===== src/rtl/d_in_conditioner.sv =====
// ============================================================================
// Module   : d_in_conditioner
// Brief    : Synchronises, debounces and edge-detects a raw switch level.
//            Optional rising-event counter enabled by DIN_COND_EVT_CNT_EN.
// Revision : 1.0  initial release
// ============================================================================
`default_nettype none

module d_in_conditioner #(
    parameter int SYNC_STAGES     = 2,
    parameter int DEBOUNCE_CYCLES = 4,
    parameter int CNT_W           = 8
) (
    input  logic             clk,
    input  logic             rst,
    input  logic             d_in,
    output logic             d_out,
    output logic             rise_pulse,
    output logic             fall_pulse,
    output logic [CNT_W-1:0] evt_cnt
);

    localparam int TIMER_W = $clog2(DEBOUNCE_CYCLES + 1);
    localparam logic [TIMER_W-1:0] c_timer_last = TIMER_W'(DEBOUNCE_CYCLES - 1);

    typedef enum logic [1:0] {
        ST_LOW       = 2'd0,
        ST_RISE_WAIT = 2'd1,
        ST_HIGH      = 2'd2,
        ST_FALL_WAIT = 2'd3
    } state_t;

    logic [SYNC_STAGES-1:0] sync_q, sync_d;
    state_t                 state_q, state_d;
    logic [TIMER_W-1:0]     timer_q, timer_d;
    logic                   d_out_q, d_out_d;
    logic                   rise_pulse_q, rise_pulse_d;
    logic                   fall_pulse_q, fall_pulse_d;
    logic                   d_sync;

    assign d_sync = sync_q[SYNC_STAGES-1];

    always_comb begin
        sync_d       = {sync_q[SYNC_STAGES-2:0], d_in};
        state_d      = state_q;
        timer_d      = timer_q;
        d_out_d      = d_out_q;
        rise_pulse_d = 1'b0;
        fall_pulse_d = 1'b0;
        case (state_q)
            ST_LOW: begin
                if (d_sync) begin
                    state_d = ST_RISE_WAIT;
                    timer_d = '0;
                end
            end
            ST_RISE_WAIT: begin
                // A reverting sample wins over timer expiry: glitch rejected.
                if (!d_sync) begin
                    state_d = ST_LOW;
                end else if (timer_q == c_timer_last) begin
                    state_d      = ST_HIGH;
                    d_out_d      = 1'b1;
                    rise_pulse_d = 1'b1;
                end else begin
                    timer_d = timer_q + TIMER_W'(1);
                end
            end
            ST_HIGH: begin
                if (!d_sync) begin
                    state_d = ST_FALL_WAIT;
                    timer_d = '0;
                end
            end
            ST_FALL_WAIT: begin
                if (d_sync) begin
                    state_d = ST_HIGH;
                end else if (timer_q == c_timer_last) begin
                    state_d      = ST_LOW;
                    d_out_d      = 1'b0;
                    fall_pulse_d = 1'b1;
                end else begin
                    timer_d = timer_q + TIMER_W'(1);
                end
            end
            default: begin
                state_d = ST_LOW;
                timer_d = '0;
            end
        endcase
    end

    always_ff @(posedge clk) begin
        if (rst) begin
            sync_q       <= '0;
            state_q      <= ST_LOW;
            timer_q      <= '0;
            d_out_q      <= 1'b0;
            rise_pulse_q <= 1'b0;
            fall_pulse_q <= 1'b0;
        end else begin
            sync_q       <= sync_d;
            state_q      <= state_d;
            timer_q      <= timer_d;
            d_out_q      <= d_out_d;
            rise_pulse_q <= rise_pulse_d;
            fall_pulse_q <= fall_pulse_d;
        end
    end

    assign d_out      = d_out_q;
    assign rise_pulse = rise_pulse_q;
    assign fall_pulse = fall_pulse_q;

`ifdef DIN_COND_EVT_CNT_EN
    logic [CNT_W-1:0] evt_cnt_q, evt_cnt_d;

    // Counts on the same edge that raises rise_pulse; wraps silently.
    always_comb begin
        evt_cnt_d = evt_cnt_q + CNT_W'(rise_pulse_d);
    end

    always_ff @(posedge clk) begin
        if (rst) begin
            evt_cnt_q <= '0;
        end else begin
            evt_cnt_q <= evt_cnt_d;
        end
    end

    assign evt_cnt = evt_cnt_q;
`else
    assign evt_cnt = '0;
`endif

endmodule

`default_nettype wire


===== config.mk =====
export PLATFORM = asap7
export DESIGN_NAME = d_in_conditioner
export DESIGN_NICKNAME = d
export VERILOG_FILES = /design/src/rtl/d_in_conditioner.sv
export SDC_FILE = /design/constraint.sdc
export NUM_CORES = 1
export LEC_CHECK = 0
export ABC_CLOCK_PERIOD_IN_PS = 260
export BUFFER_PORTS_ARGS = -buffer_cell BUFx3_ASAP7_75t_R
export CAP_MARGIN = 40
export CORE_AREA = 1 1 5.1 5.3
export CORNER = TC
export DETAILED_ROUTE_END_ITERATION = 10
export DIE_AREA = 0 0 6.1 6.3
export MAX_ROUTING_LAYER = M5
export PLACE_DENSITY = 0.68
export SYNTH_ARGS = -nofsm -noshare
export SYNTH_HDL_FRONTEND = slang
export SYNTH_SLANG_ARGS = --single-unit
export TNS_END_PERCENT = 100

===== constraint.sdc =====
# times in ps, capacitances in fF
create_clock -name clk -period 260 [get_ports clk]
set_input_delay 13 -clock clk [delete_from_list [all_inputs] [get_ports clk]]
set_output_delay 13 -clock clk [all_outputs]
set_load 2 [all_outputs]

==> reports/metrics.yaml, run 1 <==
grt:
  grt_max_degree: 9
  grt_pass1_vias: 395
  grt_pass1_wl_um: 151
  grtUsageTotal_pct: 4.28
  overflow: 0
drt:
  firstDrtPassIters: 3
  dr_total_vias: 408
  drt-total-wl_um: 92
  viasPerCell: 4.53
  ant_nets: 0
  drc: 0
  routedWlPerCell_um: 1.02
  initialDrtViolationCount: 4
logic_synthesis:
  netlist_instances: 52
  yosysWarningCount: 1
  synth_cell_types: 20
  ys_ff_latch: 10
  postSynthAreaPerCell_um2: 0.135
  ys_seq_area_share_pct: 41.4
  syn-cell-area_um2: 7.04
  synth_flop_cell: "DFFHQNx1"
  async_flop_share_pct: 0
min_path:
  min_path_type: "primary input to register"
die:
  fp.dieH_um: 6.30
  io_pins: 14
  core_um2: 16.4
  die_area_um2: 38.4
  floorplan.initialDensity_pct: 42.9
  num_rows: 15
  fp.dieW_um: 6.10
timing:
  max_slew_margin_pct: 83.1
  finalSetupTns_ps: 0
  period_minus_slack_ps: 182
  final-setup-viol-count: 0
  fmax_ghz: 5.50
  rsz0062_at_grt: "no"
  fin_ws_ps: 78.2
  final_hold_viol_count: 0
  worst_pin_slew_ps: 54.0
  finalCritPeriodShare_pct: 69.9
  finalClockSkew_ps: 1.98
  maxSlewViolCount: 0
clock_tree:
  cts_sinks: 10
  clk_latency_ps: 38
  cts_tree: "built"
  cts_buffers: 3
  htreeDepth: 1
  clk_pin_slew_ps: 18
  ctsLongestPathBuffers: 2
  clk_root_buffer_cell: "BUFx2"
worst_setup_path:
  end_kind: "register"
  slowest_delay_ps: 68
  path_cells: "NOR2x1 > AND4x1 > AO221x2"
  critPathKind: "register to register"
  arrival_ps: 209
  crit_required_ps: 287
  critical-path-slowest-cell: "DFFHQNx1"
  crit_fanout: 5
  worstSetupStartpointType: "register"
layout:
  antennaDiodeCount: 0
  nNetsFinal: 65
  syn2layout_area_growth_pct: 16.2
  drive_gt1_share_pct: 35.0
place:
  portBuffers: 5
  dp.final_hpwl_um: 70.1
  dp_slack_ps: 75.6
  place.gp.congestion: 0.510
pwr:
  peakVddDrop_uv: 2070
  p_leak_uw: 0.00637
  power.density_nw_per_um2: 9680
job:
  maxCapViolations: 0
run_status:
  outcome: "finished, final reports clean"
placed cells by master, fill, tap and decap left out, drive strengths merged:
master | netlist | final
AND3 | 1 | 1
NOR2 | 5 | 5
OR4 | 1 | 1
AND4 | 3 | 3
NOR3 | 1 | 1
DFFHQN | 10 | 10
INV | 8 | 8
OA211 | 1 | 1
XOR2 | 1 | 1
AO21 | 1 | 1
TIELO | 1 | 8
AND2 | 3 | 3
AOI211 | 2 | 2
OA21 | 2 | 2
XNOR2 | 1 | 1
AO31 | 1 | 1
BUF | 9 | 10
AO221 | 1 | 1
through the flow:
step,utilization (%),instances,power [uW],hold WS (ps),instance area (um2)
final,49.9,90,79.2,7.95,8.18
after global routing,49.9,90,80.9,7.15,8.18
after CTS,49.9,90,79.4,7.51,8.18
after detailed placement,47.6,85,54.2,34.6,7.81
after global placement,47.6,85,54.2,34.5,7.81
after floorplan,-,59,56.2,19.0,7.35
per-layer routing:
metal	global-route usage, %	vias up	wire length, um
M7	-	-	0
M6	-	0	0
M5	1.31	0	4
M4	3.90	7	14
M3	5.78	24	40
M2	5.55	207	32
M1	-	170	-
registers in the layout, summed over array words and instances (netlist names):
register	flops
state_q	2
timer_q	3
rise_pulse	1
sync_q	2
d_out	1
fall_pulse	1
cells by family (layout without fill, tap and decap cells):
family          after synthesis  count (layout)  synth area share [%]
compound gates                8               8                  16.4
other cells                   1               8                 0.621
simple gates                 14              14                  19.3
flops                        10              10                  41.4
buf+inv                      17              18                  17.8
xor+xnor                      2               2                  4.55
critical path: cells and delay by family, from the launching register on:
kind | cells | cell delay (ps)
flip-flops | 1 | 68
AO/OA/AOI/OAI | 1 | 32
AND/OR/NAND/NOR | 2 | 69
cells in the mapped netlist (all sizes together), types with 2 or more instances:
master | instances | area [um2]
OA21 | 2 | 0.204
NOR2 | 5 | 0.437
DFFHQN | 10 | 2.92
AND4 | 3 | 0.306
AOI211 | 2 | 0.350
AND2 | 3 | 0.262
INV | 8 | 0.408
BUF | 9 | 0.846
timing repair:
action,4_1_cts,5_1_grt
hold buffers,2,0
hold endpoints to repair,5,0
setup buffers,0,0
resized for setup,0,0
path summary, 6_finish.rpt:
check	from	end	slack [ps]	depth (start not counted)
worst max-delay path	timer_q[0]$_SDFFE_PP0P_	d_out$_SDFFE_PP0P_	78	3
worst min-delay path	d_in	sync_q[0]$_SDFF_PP0_	8	3
worst max register to register	timer_q[0]$_SDFFE_PP0P_	d_out$_SDFFE_PP0P_	78	3
worst min register to register	sync_q[0]$_SDFF_PP0_	sync_q[1]$_SDFF_PP0_	50	1
where the power goes:
part,internal [uW],switching [uW]
clock network,11.9,14.1
logic,2.43,4.09
registers,46.1,0.541
area by class of cell:
| class | count | area, um2 |
|---|---|---|
| inverters | 8 | 0.408 |
| tie cells | 8 | 0.350 |
| multi-input cells | 24 | 2.83 |
| fillers | 88 | 8.22 |
| repair buffers | 7 | 0.583 |
| well taps | 30 | 0.875 |
| flip-flops and latches | 10 | 2.92 |
| clock buffers | 3 | 0.219 |
No activity file was read; power rests on OpenSTA's default activity.
==> run 2, diff against run 1 <==
- ABC_AREA: not set -> 1
- ABC_CLOCK_PERIOD_IN_PS: 260 -> 186
- PLACE_DENSITY: 0.68 -> 0.69
- clock period: 260 -> 186 ps (I/O delays scaled with it)
==> reports/metrics.yaml, run 2 <==
run_status:
  outcome: "finished, final reports clean"
place:
  portBuffers: 5  # unchanged
  place.gp.congestion: 0.512  # +0.45%
  dp.cells: 92  # +8.2%
  dp.final_hpwl_um: 70.6  # +0.71%
pwr:
  power.share.switching_pct: 24.3  # +0.60 points
  peakVddDrop_uv: 3790  # +84%
  combPwrFrac_pct: 8.2  # about the same
  clkPwrFrac_pct: 39.7  # +6.8 points
  power_switching_uw: 30.2  # +61%
  internal-power_uw: 94.0  # +56%
  power.density_nw_per_um2: 14000  # +44%
  p_seq_share_pct: 52.1  # -6.8 points
  p_leak_uw: 0.00718  # +13%
clock_tree:
  cts_sinks: 10  # unchanged
  ctsLongestPathBuffers: 2  # unchanged
  cts_tree: "built"
  ctsHoldBuffers: 3  # +1
  clk_root_buffer_cell: "BUFx2"
  cts_buffers: 3  # unchanged
  htreeDepth: 1  # unchanged
  clk_pin_slew_ps: 21  # +3 ps
  cts_resized: 0  # unchanged
  clk_latency_ps: 40  # about the same
  cts_setup_buffers: 0  # unchanged
timing:
  finalCritPeriodShare_pct: 94.0  # +24 points
  finalSetupTns_ps: 0  # unchanged
  period_minus_slack_ps: 175  # -7.04 ps
  final-setup-viol-count: 0  # unchanged
  final_hold_viol_count: 0  # unchanged
  hold_ws_ps: 3.00  # -4.94 ps
  worst_pin_slew_ps: 51.3  # -2.68 ps
  rsz0062_at_grt: "no"
  fmax_ghz: 5.72  # +4.0%
  max_slew_margin_pct: 84.0  # +0.84 points
  maxSlewViolCount: 0  # unchanged
  finalClockSkew_ps: 2.46  # +0.484 ps
job:
  maxCapViolations: 0  # unchanged
logic_synthesis:
  synth_top_area_share_pct: 40.4  # -1.0 points
  netlist_instances: 57  # +9.6%
  synth_comb_area_leader: "simple AND/OR/NAND/NOR gates"
  async_flop_share_pct: 0  # unchanged
  yosys.area_share.simple_pct: 29.1  # +9.8 points
  yosysWarningCount: 1  # unchanged
  synth_flop_cell: "DFFHQNx1"
  yosysTopAreaCell: "DFFHQNx1"
  synth.area.top_cells: "DFFHQNx1 (40%), BUFx2 (8.1%), NAND2x2 (6.1%)"
  synth_fa_ha_area_share_pct: 0  # unchanged
  synth_xor_area_share_pct: 2.22  # -2.3 points
  synthTopCellsByCount: "DFFHQNx1 (10), BUFx2 (8), INVx1 (8), NOR2x1 (5), AND3x1 (4)"
  synth_most_common_cell: "DFFHQNx1"
  synth_cell_types: 18  # -10%
  ys_ff_latch: 10  # unchanged
  synth_compound_area_share_pct: 11.7  # -4.6 points
  ys_seq_area_share_pct: 40.4  # -1.0 points
  syn-cell-area_um2: 7.22  # +2.5%
  postSynthAreaPerCell_um2: 0.127  # -6.5%
drt:
  drc: 0  # unchanged
  initialDrtViolationCount: 12  # +8
  dr_total_vias: 402  # -1.5%
  firstDrtPassIters: 3  # unchanged
  routedWlPerCell_um: 0.838  # -18%
  drt-total-wl_um: 83  # -9.8%
  ant_nets: 0  # unchanged
  viasPerCell: 4.06  # -10%
die:
  die_area_um2: 38.4  # unchanged
  fp.dieW_um: 6.10  # unchanged
  num_rows: 15  # unchanged
  io_pins: 14  # unchanged
  fp.dieH_um: 6.30  # unchanged
  floorplan.initialDensity_pct: 44.0  # +1.1 points
  core_um2: 16.4  # unchanged
worst_setup_path:
  critPathKind: "register to register"
  crit_start: "timer_q[0]$_SDFFE_PP0P_"
  ff2ff_setup_slack_ps: 11  # -67 ps
  crit_fanout: 5  # unchanged
  crit_required_ps: 223  # -64 ps
  end_kind: "register"
  worstSetupStartpointType: "register"
  r2r_start: "timer_q[0]$_SDFFE_PP0P_"
  arrival_ps: 212  # +3 ps
layout:
  largest_reg_flops: 3  # unchanged
  syn2layout_area_growth_pct: 23.2
  fill_cells: 86  # -2.3%
  mostFrequentLayoutCells: "DFFHQNx1 (10), INVx1 (8), TIELOx1 (8)"
  drive_gt1_share_pct: 33.3  # -1.7 points
  final_core_util_pct: 54.2  # +4.4 points
  nNetsFinal: 73  # +12%
  final_common_cell: "DFFHQNx1"
  top_register: "timer_q"
  antennaDiodeCount: 0  # unchanged
  reg_top3: "timer_q: 3 flops, state_q: 2 flops, sync_q: 2 flops"
  fin_cells: 99  # +10%
grt:
  grt_pass1_wl_um: 155  # +2.6%
  grtUsageTotal_pct: 4.16  # -0.12 points
  grt_max_degree: 9  # unchanged
  overflow: 0  # unchanged
  grt_pass1_vias: 402  # +1.8%
min_path:
  min_path_type: "primary input to register"
  hold_start: "d_in"
## run 2: critical path, stage by stage, from the launching register on
cell      delay [ps]
DFFHQNx1          72
NOR2x2            23
NAND2x2           28
INVx5             15
NAND2x2           17
OAI22x1           15
## run 2: worst paths after layout
kind | cells past startpoint | endpoint
hold reg to reg | 1 | sync_q[1]$_SDFF_PP0_
hold / removal | 3 | sync_q[0]$_SDFF_PP0_
setup / recovery | 5 | state_q[1]$_SDFFE_PP0P_
setup reg to reg | 5 | state_q[1]$_SDFFE_PP0P_
## run 2: power groups by stage
stage / clock (uW) / sequential (uW) / combinational [uW]
4_1_cts: 49.1 / 64.8 / 10.1
2_1_floorplan: 0 / 67.4 / 9.64
6_report: 49.3 / 64.8 / 10.2
3_5_place_dp: 0 / 67.3 / 9.08
5_1_grt: 51.7 / 64.7 / 10.8
3_3_place_gp: 0 / 67.3 / 9.08
## run 2: area by class of cell
class | count | area [um2] | area share [%]
Multi-Input combinational cell | 27 | 3.11 | 34.9
Sequential cell | 10 | 2.92 | 32.8
Tap cell | 30 | 0.875 | 9.84
Timing Repair Buffer | 9 | 0.744 | 8.36
Inverter | 11 | 0.569 | 6.39
Tie cell | 8 | 0.350 | 3.93
Clock buffer | 4 | 0.335 | 3.77
## run 2: cell families after synthesis
family,count (synthesis)
and+or+nand+nor,19
DFF,10
xor gates and xnor gates,1
other,1
buffers and inverters,19
AOI/OAI and AO/OA,7
## run 2: per-layer routing
metal / track usage, % / wire, um
M2: 6.60 / 34
M3: 5.04 / 33
M4: 3.10 / 11
M5: 1.41 / 4
M6: - / 0
M7: - / 0
## run 2: stage by stage
step / worst slack (ps) / total power (uW) / instance area [um2]
2_1_floorplan: 19.0 / 77.1 / 7.52
3_3_place_gp: 14.9 / 76.4 / 8.34
3_5_place_dp: 13.1 / 76.4 / 8.34
4_1_cts: 10.8 / 124 / 8.89
5_1_grt: 4.29 / 127 / 8.89
6_report: 11.2 / 124 / 8.89
==> run 3, diff against run 2 <==
- ABC_AREA: 1 -> 0
- PLACE_DENSITY: 0.69 -> 0.68
==> reports/metrics.yaml, run 3 (synthesis results as in run 1) <==
run_status:
  outcome: "finished, final reports clean"
grt:
  grt_pass1_vias: 418  # +4.0%
  grtUsageTotal_pct: 4.81  # +0.65 points
  grt_max_degree: 9  # unchanged
  overflow: 0  # unchanged
  grt_pass1_wl_um: 168  # +8.4%
layout:
  antennaDiodeCount: 0  # unchanged
  mostFrequentLayoutCells: "DFFHQNx1 (10), BUFx3 (10), TIELOx1 (8)"
  top_register: "timer_q"
  seqCellArea_um2: 2.92  # unchanged
  stdcell_area_um2: 8.81  # -0.98%
  reg_top3: "timer_q: 3 flops, state_q: 2 flops, sync_q: 2 flops"
  nNetsFinal: 71  # -2.7%
  largest_reg_flops: 3  # unchanged
  fill_cells: 89  # +3.5%
  syn2layout_area_growth_pct: 25.1
  drive_gt1_share_pct: 41.8  # +8.5 points
  multi_input_area_um2: 2.83  # -8.9%
timing:
  maxSlewViolCount: 0  # unchanged
  finalCritPeriodShare_pct: 93.9  # about the same
  finalSetupTns_ps: 0  # unchanged
  final-setup-viol-count: 0  # unchanged
  max_slew_margin_pct: 85.0  # +1.1 points
  fmax_ghz: 5.73  # about the same
  period_minus_slack_ps: 175  # -0.169 ps
  final_hold_viol_count: 0  # unchanged
  worst_pin_slew_ps: 47.9  # -3.37 ps
  finalClockSkew_ps: 2.20  # -0.265 ps
  fin_ws_ps: 11.4  # +0.169 ps
  rsz0062_at_grt: "no"
die:
  io_pins: 14  # unchanged
  fp.dieW_um: 6.10  # unchanged
  core_um2: 16.4  # unchanged
  num_rows: 15  # unchanged
  floorplan.initialDensity_pct: 42.9  # -1.1 points
  fp.dieH_um: 6.30  # unchanged
  die_area_um2: 38.4  # unchanged
clock_tree:
  cts_buffers: 3  # unchanged
  ctsLongestPathBuffers: 2  # unchanged
  htreeDepth: 1  # unchanged
  clk_pin_slew_ps: 20  # about the same
  clk_latency_ps: 40  # about the same
  cts_resized: 0  # unchanged
  clk_root_buffer_cell: "BUFx2"
  cts_tree: "built"
  cts_sinks: 10  # unchanged
worst_setup_path:
  arrival_ps: 211  # about the same
  crit_fanout: 4  # -1
  crit_required_ps: 222  # about the same
  end_kind: "register"
  critPathKind: "register to register"
  r2r_cells: 3  # -2
  worstSetupStartpointType: "register"
job:
  maxCapViolations: 0  # unchanged
pwr:
  peakVddDrop_uv: 3100  # -18%
  power.density_nw_per_um2: 14100  # +0.65%
  p_leak_uw: 0.00758  # +5.6%
drt:
  dr_wl_m3_um: 41  # +24%
  routedWlPerCell_um: 0.990  # +18%
  firstDrtPassIters: 2  # -1
  wl_m4_um: 14  # +27%
  top_layer: "M5"
  drc: 0  # unchanged
  ant_nets: 0  # unchanged
  initialDrtViolationCount: 5  # -7
  viasPerCell: 4.58  # +13%
  drt-total-wl_um: 96  # +16%
  dr_total_vias: 444  # +10%
  drt-m2-wl_um: 32  # -5.9%
min_path:
  min_path_cells: 3  # unchanged
  min_path_type: "primary input to register"
place:
  dp.final_hpwl_um: 75.3  # +6.7%
  place.gp.congestion: 0.499  # -2.5%
  portBuffers: 5  # unchanged
  place_area_um2: 8.25  # -1.0%
  dp_slack_ps: 13.1  # +0.0236 ps
==> run 3: cell count changes in the layout (fill, tap and decap cells not counted), sizes merged, moves of 3 or more <==
cell / change
AND3: -3
INV: -3
BUF: +4
NAND2: -5
AND4: +3
==> run 3: final cells by class <==
cell class / count / share of cell area [%]
inverter: 8 / 4.64
multi-input combinational: 24 / 32.1
sequential: 10 / 33.1
tap: 30 / 9.93
tie: 8 / 3.97
timing repair buffer: 13 / 12.4
clock buffer: 4 / 3.81
==> run 3: per-stage QoR <==
stage	std cells	power, uW	utilization [%]	hold slack [ps]
6_report	97	124	53.7	5.89
5_1_grt	97	128	53.7	4.87
4_1_cts	96	124	53.2	1.45
3_5_place_dp	90	76.0	50.3	30.9
3_3_place_gp	90	76.1	50.3	30.7
2_1_floorplan	59	78.6	-	15.3
==> run 3: report_power, final <==
group          switching [uW]  internal, uW
Combinational            5.88          3.92
Clock                    22.9          26.3
Sequential              0.719          64.2
Total                    29.5          94.3
==> run 3: worst max-delay path, cell delays in order (launching register included) <==
cell,delay (ps)
DFFHQNx1,59
BUFx3,27
OR4x1,46
AO221x2,38
==> run 3: what timing repair did <==
action / CTS / global route
endpoints found under the setup margin: 0 / 0
setup buffers: 0 / 0
hold buffers: 2 / 1
endpoints found under the hold margin: 6 / 1
==> run 3: path summary, 6_finish.rpt <==
check | startpoint | slack (ps) | end
setup / recovery | timer_q[0]$_SDFFE_PP0P_ | 11 | d_out$_SDFFE_PP0P_
hold / removal | rst | 6 | sync_q[1]$_SDFF_PP0_
setup reg to reg | timer_q[0]$_SDFFE_PP0P_ | 11 | d_out$_SDFFE_PP0P_
hold reg to reg | sync_q[0]$_SDFF_PP0_ | 49 | sync_q[1]$_SDFF_PP0_
==> run 3: per-layer routing <==
| layer | up-vias | track usage (%) |
|---|---|---|
| M4 | 10 | 2.52 |
| M5 | 0 | 3.26 |
| M3 | 28 | 6.02 |
| M7 | - | - |
| M6 | 0 | - |
| M1 | 183 | - |
| M2 | 223 | 6.81 |
